<file path="src/rtl/present_pkg.sv">
// present_pkg: PRESENT nibble substitution tables, FSM encoding and round-count helper.
package present_pkg;

    // Entry n of each table sits at bits [4n+3:4n].
    localparam logic [63:0] SBOX_FWD = 64'h21748FE3DA09B65C;
    localparam logic [63:0] SBOX_INV = 64'hA970364BD21C8FE5;

    typedef enum logic [1:0] {IDLE, BUSY, DONE} state_t;

    function automatic int rounds(input int width, input int lanes);
        return width / 4 / lanes;
    endfunction

endpackage

</file>
<file path="src/rtl/present_sbox4.sv">
// present_sbox4: combinational 4-bit PRESENT S-box with forward/inverse select.
module present_sbox4
    import present_pkg::*;
(
    input  logic [3:0] nib,
    input  logic       inv,
    output logic [3:0] sub
);

    assign sub = inv ? SBOX_INV[{nib, 2'b00} +: 4] : SBOX_FWD[{nib, 2'b00} +: 4];

endmodule

</file>
<file path="src/rtl/present_sbox_layer.sv">
// present_sbox_layer: sequential PRESENT S-box layer, LANES nibbles per cycle,
// rotating the state so the original nibble order returns after ROUNDS cycles.
module present_sbox_layer
    import present_pkg::*;
#(
    parameter int WIDTH = 64,
    parameter int LANES = 4
) (
    input  logic             clk,
    input  logic             rst_n,
    input  logic             in_valid,
    output logic             in_ready,
    input  logic [WIDTH-1:0] in_data,
    input  logic             in_inv,
    output logic             out_valid,
    input  logic             out_ready,
    output logic [WIDTH-1:0] out_data,
    output logic             busy
);

    localparam int ROUNDS = rounds(WIDTH, LANES);
    localparam int CW     = ROUNDS > 1 ? $clog2(ROUNDS) : 1;
    localparam int SW     = 4 * LANES;

    state_t           state;
    logic [WIDTH-1:0] sreg;
    logic [WIDTH-1:0] sreg_nxt;
    logic [SW-1:0]    sub;
    logic             inv_q;
    logic [CW-1:0]    cnt;

    for (genvar i = 0; i < LANES; i++) begin : g_lane
        present_sbox4 u_sbox (.nib(sreg[4*i +: 4]), .inv(inv_q), .sub(sub[4*i +: 4]));
    end

    // Substituted low nibbles re-enter at the top; a full-width shift is zero when ROUNDS==1.
    assign sreg_nxt = (sreg >> SW) | (WIDTH'(sub) << (WIDTH - SW));
    assign in_ready = (state == IDLE) || (state == DONE && out_ready);

    always_ff @(posedge clk or negedge rst_n) begin
        if (!rst_n) begin
            state     <= IDLE;
            sreg      <= '0;
            inv_q     <= 1'b0;
            cnt       <= '0;
            out_valid <= 1'b0;
            out_data  <= '0;
            busy      <= 1'b0;
        end else begin
            case (state)
                BUSY: begin
                    sreg <= sreg_nxt;
                    cnt  <= cnt + 1'b1;
                    if (cnt == CW'(ROUNDS - 1)) begin
                        state     <= DONE;
                        busy      <= 1'b0;
                        out_valid <= 1'b1;
                        out_data  <= sreg_nxt;
                    end
                end
                IDLE, DONE: begin
                    if (in_valid && in_ready) begin
                        state     <= BUSY;
                        busy      <= 1'b1;
                        out_valid <= 1'b0;
                        sreg      <= in_data;
                        inv_q     <= in_inv;
                        cnt       <= '0;
                    end else if (state == DONE && out_ready) begin
                        state     <= IDLE;
                        out_valid <= 1'b0;
                    end
                end
                default: state <= IDLE;
            endcase
        end
    end

endmodule

</file>
<file path="config.mk">
export PLATFORM = ihp-sg13g2
export DESIGN_NAME = present_sbox_layer
export DESIGN_NICKNAME = d
export VERILOG_FILES = /design/src/rtl/present_pkg.sv /design/src/rtl/present_sbox4.sv /design/src/rtl/present_sbox_layer.sv
export SDC_FILE = /design/constraint.sdc
export NUM_CORES = 1
export LEC_CHECK = 0
export ABC_AREA = 1
export BUFFER_PORTS_ARGS = -buffer_cell sg13g2_buf_2
export CAP_MARGIN = 20
export CORE_AREA = 18 18 182 185
export DETAILED_ROUTE_END_ITERATION = 7
export DIE_AREA = 0 0 200 203
export PLACE_DENSITY = 0.73
export SLEW_MARGIN = 20
export SYNTH_ARGS = -nofsm -noshare
export SYNTH_HDL_FRONTEND = slang
export SYNTH_HIERARCHICAL = 1
export SYNTH_SLANG_ARGS = --single-unit
</file>
<file path="constraint.sdc">
create_clock -name clk -period 2.36 [get_ports clk]
set_input_delay 0 -clock clk [delete_from_list [all_inputs] [get_ports clk]]
set_output_delay 0 -clock clk [all_outputs]
set_load 0.02 [all_outputs]
</file>
==> results of run 1 <==
final cells by class:
cell class                      count  area, um^2  area share, %
Sequential cell                   135        6610           39.6
Multi-Input combinational cell    521        5200           31.1
Timing Repair Buffer              284        2940           17.6
Clock buffer                       49        1500           9.00
Inverter                           55         425           2.54
Clock inverter                      7        38.1          0.228
worst max-delay path: stages (launching register included):
cell	delay, ps
dfrbpq_1	310
inv_8	70
nor2_2	90
inv_2	50
nor2_2	180
buf_2	180
buf_1	160
buf_1	190
nor2_1	80
a21oi_1	70
routing by layer:
layer   share of wire, %  vias up  GRT usage, %
Metal4               3.1        0        0.0745
Metal1                 -     3207             -
Metal5                 0        -             0
Metal3                43      149          14.9
Metal2                54     2806          24.2
sequential cells by signal (all words and copies together), names as in the netlist:
register	count
state	2
inv_q	1
cnt	2
out_valid	1
out_data	64
sreg	64
busy	1
kinds of logic (layout without fill, tap and decap cells):
family / Yosys count / count (layout) / share of synthesized area [%]
compound gates: 210 / 210 / 16.4
xor+xnor: 4 / 4 / 0.442
buf+inv: 94 / 395 / 10.1
flops: 135 / 135 / 50.3
mux: 40 / 40 / 5.52
simple gates: 267 / 267 / 17.2
power breakdown:
group	total (W)	internal, W	switching [W]
Sequential	0.00527	0.00464	0.000626
Clock	0.00284	0.00201	0.000824
Combinational	0.00426	0.00169	0.00257
placed cells by master, fill, tap and decap left out, types with 6 or more instances in the layout:
| cell type | synthesis | final |
|---|---|---|
| buf_2 | 0 | 137 |
| dfrbpq_1 | 135 | 135 |
| nor2_1 | 85 | 85 |
| a21oi_1 | 80 | 80 |
| buf_1 | 12 | 78 |
| o21ai_1 | 74 | 74 |
| dlygate4sd3_1 | 0 | 69 |
| nand2_1 | 62 | 62 |
| inv_1 | 40 | 47 |
| mux2_1 | 40 | 40 |
| nand2b_1 | 39 | 39 |
| buf_8 | 16 | 33 |
| nor2_2 | 31 | 31 |
| a21oi_2 | 31 | 31 |
| nand2_2 | 26 | 26 |
| nand3_1 | 24 | 24 |
| a21o_1 | 21 | 21 |
| buf_16 | 9 | 16 |
| inv_8 | 9 | 9 |
| inv_2 | 6 | 6 |
path summary, 6_finish.rpt:
path | end | slack, ps | cells past startpoint
worst min-delay path | sreg[12] | 50 | 2
worst max register to register | out_data[8] | 860 | 9
max in group asynchronous | out_data[54] | 1740 | 4
worst max-delay path | out_data[8] | 860 | 9
worst min register to register | out_valid | 290 | 2
min in group clk | state[1] | 270 | 5
metrics by stage:
step	setup slack [ps]	total power, W	hold slack [ps]	instances
final	857	0.0124	45.9	1051
after detailed placement	890	0.00942	208	926
after floorplan	1390	0.00856	97.0	750
after CTS	880	0.0124	48.6	1051
after global routing	759	0.0131	54.2	1051
after global placement	929	0.00935	213	926
==> run_results.csv, run 1 <==
group,metric,value,unit
timing,worstMarginPinSlew,257,ps
timing,rsz0062_at_grt,"no",
worst_setup_path,cp-startpoint,"state[0]",
timing,final_max_slew_viol_count,0,
cts,path_clk_slew,30,ps
cells_and_area,synthToLayoutAreaGrowth,27.2,%
cts,cts_hold_buf,69,
worst_setup_path,crit_required,2610,ps
power,power_density,740,nW/um^2
power,p_leak,777,nW
logic_synthesis,netlist_instances,750,
detailed_routing,vias,6162,
logic_synthesis,avgSynthCellArea,17.5,um^2
cells_and_area,fin_util,62.8,%
cells_and_area,fill_cells,1243,
placement,gp_congestion,0.574,
run_status,status,"finished, violations left",
global_route,grt_pass1_wl,44.5,mm
detailed_routing,first_iter_violations,380,
logic_synthesis,synth_cell_types,21,
timing,final_hold_viol_count,0,
cts,tritoncts,"built",
timing,finalCritPeriodShare,63.7,%
timing,slew_headroom,89.8,%
placement,io_buffer_count,135,
worst_setup_path,crit_fanout,8,
worst_setup_path,cp.arrival,1750,ps
floorplanning,dieWidth,200,um
global_route,antenna_found_initial,0,
logic_synthesis,synth_most_common_cell,"dfrbpq_1",
timing,finalSetupViolations,0,
cts,cts_resized,0,
global_route,grt-ovfl-total,0,
timing,max_freq,665,MHz
cts,clk-insertion-delay-late,370,ps
floorplanning,die_area,40600,um^2
worst_setup_path,r2r_start,"state[0]",
placement,hpwl,21.7,mm
detailed_routing,wl_metal2,15.5,mm
logic_synthesis,ys.flop_type,"dfrbpq_1",
logic_synthesis,synth.top_cell.area_share,50.3,%
cts,cts_buffers,49,
worst_setup_path,endpoint_kind,"flip-flop",
floorplanning,ios,136,
logic_synthesis,synth_commonest_cells,"dfrbpq_1 (135), nor2_1 (85), a21oi_1 (80)",
hold_path,hold_path_class,"in -> async",
cells_and_area,nets,1115,
detailed_routing,drtPass1Iterations,5,
floorplanning,core_area,26600,um^2
global_route,grt_max_degree,17,
cts,clock-sinks,135,
run_status,violations,"max-fanout violations",
cells_and_area,drive_above_1_share,27.5,%
floorplanning,num_rows,43,
detailed_routing,route.metal3.wl,12.3,mm
cts,htree_num_levels,5,
logic_synthesis,synth_area_leader_cell,"dfrbpq_1",
logic_synthesis,yosysSeqAreaShare,50.3,%
detailed_routing,drtAntennaViolNets,0,
detailed_routing,dr_wl_metal4,889,um
worst_setup_path,worstSetupPathType,"reg -> reg",
cells_and_area,antenna_cells,0,
floorplanning,start_util,49.4,%
cells_and_area,final_cell_area,16700,um^2
cts,ctsRootBufferMaster,"buf_8",
timing,layout_min_cycle_time,1500,ps
logic_synthesis,netlist_area,13100,um^2
power,ir_worst_vdd,8.56,mV
floorplanning,die_h,203,um
floorplanning,num_tap_cells,0,
job,cap_violations,0,
detailed_routing,vias_per_cell,5.86,
timing,drv_fanout,1,
worst_setup_path,startpoint_type,"flip-flop",
timing,tns,0,ps
logic_synthesis,yosys-top-cells-area,"dfrbpq_1 (50%), a21oi_1 (5.5%), mux2_1 (5.5%), o21ai_1 (5.1%), nor2_1 (4.7%)",
global_route,grt_pass1_vias,6413,
cts,clockBufferDepth,3,
detailed_routing,wirelength,28.8,mm
placement,placed_area,14000,um^2
detailed_routing,drc_errors,0,
timing,clock_skew,7.64,ps
logic_synthesis,ys_warn_count,7,
cts,post_cts.repair.setup_buffers,0,
detailed_routing,wl_per_cell,27.4,um
global_route,track_usage,9.57,%
logic_synthesis,ys_ff_latch,135,
logic_synthesis,syn-num-nets,819,
No activity file was read; power rests on OpenSTA's default activity.
==> run 2: changes to the inputs <==
--- a/config.mk
+++ b/config.mk
@@ -5,12 +5,12 @@
 export SDC_FILE = /design/constraint.sdc
 export NUM_CORES = 1
 export LEC_CHECK = 0
-export ABC_AREA = 1
+export ABC_AREA = 0
 export BUFFER_PORTS_ARGS = -buffer_cell sg13g2_buf_2
 export CAP_MARGIN = 20
-export CORE_AREA = 18 18 182 185
+export CORE_AREA = 18 18 179 182
 export DETAILED_ROUTE_END_ITERATION = 7
-export DIE_AREA = 0 0 200 203
+export DIE_AREA = 0 0 197 200
 export PLACE_DENSITY = 0.73
 export SLEW_MARGIN = 20
 export SYNTH_ARGS = -nofsm -noshare
==> constraint.sdc (replaced) <==
create_clock -name clk -period 1.5 [get_ports clk]
set_input_delay 0 -clock clk [delete_from_list [all_inputs] [get_ports clk]]
set_output_delay 0 -clock clk [all_outputs]
set_load 0.02 [all_outputs]
==> run 2 against run 1 <==
The flow still finishes with violations (max-fanout violations); critical path depth down 1; sequential share of layout area up 0.90 points; routed wire length up 0.89%; power up 54%; clock power up 58%; synthesized cell count down 8.5%; worst setup slack worse by 660 ps; cell count down 4.7%; register-to-register slack worse by 660 ps; via count down 2.0%; count of clock-buffer cells in the layout unchanged; combinational power up 40%; critical path type unchanged; critical endpoint is now sreg[59]; largest power group unchanged.
==> run_results.csv, run 2 <==
group,metric,value,unit
cells_and_area,regArea,6610,um^2
run_status,status,"finished, violations left",
cells_and_area,fin_util,62.7,%
logic_synthesis,netlist_area,12700,um^2
worst_setup_path,worstSetupPathType,"reg -> reg",
floorplanning,core_area,26100,um^2
timing,drv_fanout,1,
worst_setup_path,crit_required,1730,ps
logic_synthesis,avgSynthCellArea,18.5,um^2
power,power_switching,0.00574,W
logic_synthesis,ys_warn_count,7,
global_route,grt-ovfl-total,0,
global_route,antenna_found_initial,0,
placement,hpwl,21.2,mm
cells_and_area,multi_input_area,4970,um^2
floorplanning,start_util,48.6,%
cts,tritoncts,"built",
power,clock_power_share,23.5,%
placement,pre_cts_ws,197,ps
cells_and_area,reg_top3,"out_data x64, sreg x64",
power,ir_worst_vdd,16.3,mV
run_status,violations,"max-fanout violations",
logic_synthesis,yosysSeqAreaShare,52.2,%
logic_synthesis,synth_most_common_cell,"a21oi_1",
worst_setup_path,cp_slowest_cell,"a221oi_1",
timing,layout_min_cycle_time,1300,ps
timing,final_max_slew_viol_count,0,
timing,finalCritPeriodShare,86.6,%
timing,slew_headroom,88.1,%
job,cap_violations,0,
timing,fin_ws,202,ps
timing,worstMarginPinSlew,298,ps
cells_and_area,final_cell_mix,"buf_2 (142), a21oi_1 (140), dfrbpq_1 (135)",
worst_setup_path,max_stage_delay,200,ps
logic_synthesis,synth.top_cell.area_share,52.2,%
power,power_density,1170,nW/um^2
cells_and_area,instances_no_fill,1002,
global_route,grt_max_degree,17,
timing,final_hold_viol_count,0,
cts,clockBufferDepth,3,
detailed_routing,vias,6041,
cells_and_area,synthToLayoutAreaGrowth,28.9,%
cts,clock-sinks,135,
cells_and_area,fill_cells,1244,
cells_and_area,drive_above_1_share,19.8,%
power,internal_power,0.0134,W
logic_synthesis,netlist_instances,686,
logic_synthesis,yosys-top-cells-area,"dfrbpq_1 (52%), a21oi_1 (10%), mux2_1 (9.3%), nor2b_1 (5.6%), nor2_1 (5.1%)",
detailed_routing,vias_per_cell,6.03,
placement,gp_congestion,0.558,
logic_synthesis,syn-num-nets,755,
timing,rsz0062_at_grt,"no",
floorplanning,ios,136,
worst_setup_path,endpoint_kind,"flip-flop",
floorplanning,die_area,39400,um^2
power,power,0.0191,W
worst_setup_path,path_cells,"buf_1 -> buf_1 -> nor2b_2 -> a22oi_1 -> o21ai_1 -> a221oi_1 -> a21oi_1 -> a21oi_1",
logic_synthesis,synth_cell_types,25,
worst_setup_path,cp.arrival,1530,ps
floorplanning,num_tap_cells,0,
worst_setup_path,crit_family,"compound AO/OA/AOI/OAI gates",
global_route,track_usage,9.97,%
timing,tns,0,ps
cts,htree_num_levels,5,
detailed_routing,first_iter_violations,493,
global_route,grt_pass1_wl,43.9,mm
power,p_leak,755,nW
worst_setup_path,crit_buf_inv,2,
logic_synthesis,synth_area_leader_cell,"dfrbpq_1",
placement,io_buffer_count,135,
timing,finalSetupViolations,0,
cts,ctsRootBufferMaster,"buf_8",
floorplanning,die_h,200,um
floorplanning,num_rows,43,
power,sw_frac_of_total,30.1,%
detailed_routing,wl_per_cell,29.0,um
power,comb_power_share,31.3,%
worst_setup_path,startpoint_type,"flip-flop",
detailed_routing,wirelength,29.0,mm
cells_and_area,antenna_cells,0,
cells_and_area,layout_commonest_cell,"buf_2",
global_route,grt_pass1_vias,6162,
floorplanning,dieWidth,197,um
detailed_routing,drtPass1Iterations,5,
cts,post_cts.repair.setup_buffers,0,
cts,path_clk_slew,30,ps
hold_path,hold_path_class,"in -> async",
cts,clk-insertion-delay-late,380,ps
worst_setup_path,crit_fanout,8,
power,power_frac_seq,45.2,%
logic_synthesis,synth_commonest_cells,"a21oi_1 (140), dfrbpq_1 (135), nor2_1 (89)",
timing,clock_skew,18.6,ps
logic_synthesis,ys_ff_latch,135,
cells_and_area,nets,1066,
timing,max_freq,770,MHz
cts,cts_buffers,49,
detailed_routing,drc_errors,0,
detailed_routing,drtAntennaViolNets,0,
placement,dp_cells,878,
logic_synthesis,ys.flop_type,"dfrbpq_1",
[run 2: cell types whose count changed after synthesis, moves of 26 or more]
cell     delta
a21oi_2    -30
a21oi_1    +60
nand2_2    -26
o21ai_1    -46
nand2_1    -50
nor2b_1    +78
nor2_2     -31
[run 2: metrics by stage]
| stage | hold slack [ps] | instance area (um^2) |
|---|---|---|
| after detailed placement | 212 | 13700 |
| after global routing | 31.3 | 16300 |
| after CTS | 8.90 | 16300 |
| after floorplan | 97.0 | 12700 |
| final | 34.7 | 16300 |
| after global placement | 207 | 13700 |
[run 2: worst paths after layout]
path                       startpoint            to  slack [ps]  cells past startpoint
min in group clk            out_ready      state[1]         260                      5
min                             rst_n  out_data[19]          30                      2
max in group asynchronous       rst_n  out_data[48]        1050                      3
max reg2reg                     inv_q      sreg[59]         200                      8
max                             inv_q      sreg[59]         200                      8
min reg2reg                      busy          busy         310                      1
[run 2: layout make-up]
type,count,area share [%]
flip-flops and latches,135,40.5
inverters,15,0.500
clock buffers,49,9.20
multi-input cells,487,30.4
repair buffers,309,19.2
clock inverters,7,0.233
[run 2: cells by family (layout without fill, tap and decap cells)]
group	Yosys count	in the layout	share of synthesized area, %
XOR/XNOR	5	5	0.573
AO/OA/AOI/OAI	192	192	14.4
multiplexers	65	65	9.31
AND/OR/NAND/NOR	225	225	14.9
flip-flops	135	135	52.2
buffers and inverters	64	380	8.59
[run 2: worst register-to-register path, delay by kind of cell (launching register included)]
family / cells / stage delay (ps)
AOI/OAI and AO/OA: 5 / 580
buffers and inverters: 2 / 280
DFF: 1 / 180
and+or+nand+nor: 1 / 120
[run 2: per-layer routing]
metal	up-vias	track usage, %	routed length, um
Metal1	3102	-	-
Metal2	2758	25.6	15300
Metal3	181	15.1	12300
Metal4	0	0.529	1450
Metal5	-	0	0
[run 2: power groups by stage]
stage	sequential (W)	clock [W]	combinational [W]
finish	0.00863	0.00449	0.00598
floorplan	0.00864	0	0.00416
CTS	0.00864	0.00448	0.00595
global placement	0.00864	0	0.00569
detailed placement	0.00865	0	0.00577
global route	0.00882	0.00468	0.00665
[run 2: timing repair]
action,in CTS,in global routing
endpoints found under the hold margin,70,0
resized for setup,0,0
hold buffers,68,0
==> run 3: changes to the inputs <==
--- a/config.mk
+++ b/config.mk
@@ -8,9 +8,9 @@
 export ABC_AREA = 0
 export BUFFER_PORTS_ARGS = -buffer_cell sg13g2_buf_2
 export CAP_MARGIN = 20
-export CORE_AREA = 18 18 179 182
+export CORE_AREA = 18 18 210 156
 export DETAILED_ROUTE_END_ITERATION = 7
-export DIE_AREA = 0 0 197 200
+export DIE_AREA = 0 0 228 174
 export PLACE_DENSITY = 0.73
 export SLEW_MARGIN = 20
 export SYNTH_ARGS = -nofsm -noshare
==> constraint.sdc (replaced) <==
create_clock -name clk -period 1.5 [get_ports clk]
set_input_delay 0 -clock clk [delete_from_list [all_inputs] [get_ports clk]]
set_output_delay 0 -clock clk [all_outputs]
set_load 0.01 [all_outputs]
==> run 3 against run 2 <==
The run still ends with max-fanout violations unresolved; sequential share of layout area is 0.51 points lower; utilization is 0.79 points higher; combinational power hardly changed; highest routed layer unchanged; via count is 1.3% higher; worst hold slack better by 230 ps; clock skew is 7.1 ps lower; register-to-register slack worse by 70 ps; flip-flop and latch count stayed put; design area is 1.3% higher; first-iteration DRC count is 21% lower; critical path depth stayed put.
==> run_results.csv, run 3 (synthesis gave the netlist of run 2 again) <==
group,metric,value,unit
run_status,status,"finished, violations left",
run_status,violations,"max-fanout violations",
timing,final_hold_viol_count,0,
detailed_routing,drc_errors,0,
global_route,grt_pass1_vias,6333,
timing,tns,0,ps
floorplanning,ios,136,
cells_and_area,reg_top3,"out_data x64, sreg x64",
detailed_routing,drtPass1Iterations,5,
floorplanning,dieWidth,228,um
worst_setup_path,path_cells,"buf_8 -> buf_2 -> buf_1 -> or2_1 -> nand2_1 -> a221oi_1 -> a21oi_1 -> a21oi_1",
worst_setup_path,cp.arrival,1600,ps
cells_and_area,final_cell_mix,"buf_2 (154), a21oi_1 (140), dfrbpq_1 (135)",
timing,slew_headroom,87.8,%
global_route,grt-ovfl-total,0,
cts,clockBufferDepth,3,
floorplanning,num_tap_cells,0,
global_route,grt_pass1_wl,44.6,mm
cts,clk-insertion-delay-late,370,ps
cells_and_area,instances_no_fill,1012,
cts,cts_resized,0,
cts,clock-sinks,135,
cts,path_clk_slew,30,ps
floorplanning,num_rows,36,
floorplanning,start_util,48.6,%
timing,layout_min_cycle_time,1370,ps
floorplanning,die_area,39700,um^2
worst_setup_path,startpoint_type,"flip-flop",
timing,finalSetupViolations,0,
worst_setup_path,worstSetupPathType,"reg -> reg",
power,p_leak,742,nW
timing,rsz0062_at_grt,"no",
cells_and_area,synthToLayoutAreaGrowth,30.6,%
cells_and_area,nets,1076,
placement,gp_congestion,0.550,
cts,ctsRootBufferMaster,"buf_8",
cells_and_area,layout_commonest_cell,"buf_2",
detailed_routing,drtAntennaViolNets,0,
global_route,antenna_found_initial,0,
timing,drv_fanout,1,
floorplanning,core_area,26100,um^2
power,power_density,1150,nW/um^2
detailed_routing,vias_per_cell,6.05,
cts,cts_buffers,49,
detailed_routing,vias,6122,
worst_setup_path,crit_buf_inv,3,
worst_setup_path,crit_fanout,8,
timing,final_max_slew_viol_count,0,
placement,dp_cells,886,
worst_setup_path,endpoint_kind,"flip-flop",
cts,htree_num_levels,5,
worst_setup_path,crit_family,"compound AO/OA/AOI/OAI gates",
worst_setup_path,crit_required,1730,ps
timing,worstMarginPinSlew,307,ps
global_route,grt_max_degree,17,
detailed_routing,wl_per_cell,29.5,um
global_route,track_usage,9.88,%
power,ir_worst_vdd,19.4,mV
detailed_routing,first_iter_violations,389,
placement,hpwl,22.1,mm
job,cap_violations,0,
hold_path,hold_path_class,"in -> reg",
timing,finalCritPeriodShare,91.1,%
timing,clock_skew,11.5,ps
worst_setup_path,crit_top_cell,"a21oi_1",
placement,io_buffer_count,135,
detailed_routing,wirelength,29.8,mm
worst_setup_path,max_stage_delay,270,ps
worst_setup_path,cp_slowest_cell,"a221oi_1",
cells_and_area,drive_above_1_share,21.4,%
cells_and_area,antenna_cells,0,
cts,tritoncts,"built",
floorplanning,die_h,174,um
timing,max_freq,732,MHz
## run 3: cell types whose count changed in the layout (fill, tap and decap cells not counted)
cell           change
buf_1             -10
buf_4              +1
buf_2             +12
buf_8              +6
dlygate4sd3_1      +1
## run 3: final cells by class
type                       count  area [um^2]
multi-input combinational    487         4970
clock buffer                  49         1500
sequential                   135         6610
timing repair buffer         319         3340
inverter                      15         81.6
fill                        1246         9510
clock inverter                 7         38.1
## run 3: worst paths after layout
kind | start | endpoint | slack, ps | cells after the start
setup reg to reg | inv_q | sreg[59] | 130 | 8
setup / recovery | inv_q | sreg[59] | 130 | 8
hold / removal | in_data[53] | sreg[53] | 270 | 5
max in group asynchronous | rst_n | out_data[9] | 710 | 5
min in group asynchronous | rst_n | sreg[28] | 370 | 3
hold reg to reg | busy | busy | 310 | 1
## run 3: routing by layer
layer	GRT usage, %	vias up	share of wire, %	wire [um]
Metal5	0	-	0	0
Metal4	0.339	0	3.4	1010
Metal3	16.9	169	47	14000
Metal2	22.8	2851	50	14800
Metal1	-	3102	-	-
## run 3: tightest hold or removal path, cell delays in order
cell and delay (ps):
dlygate4sd3_1 360, buf_2 80, nor2b_1 70, a21oi_1 40
a21oi_1 60
## run 3: repair_timing
item	in CTS	in global routing
endpoints found under the setup margin	0	1
hold buffers	69	0
endpoints found under the hold margin	74	0
setup buffers	0	1
## run 3: metrics by stage
stage	util [%]	cell area (um^2)	total power [W]	hold WS (ps)	worst slack (ps)
final	63.5	16600	0.0191	267	134
after global routing	63.5	16600	0.0201	255	5.85
after CTS	63.4	16500	0.0190	223	104
after detailed placement	53.2	13900	0.0143	204	128
after global placement	53.1	13900	0.0142	204	196
after floorplan	-	12700	0.0125	97.0	313
## run 3: where the power goes
group / internal (W) / switching, W
combinational: 0.00287 / 0.00309
clock: 0.00317 / 0.00134
sequential: 0.00748 / 0.00113
total: 0.0135 / 0.00555
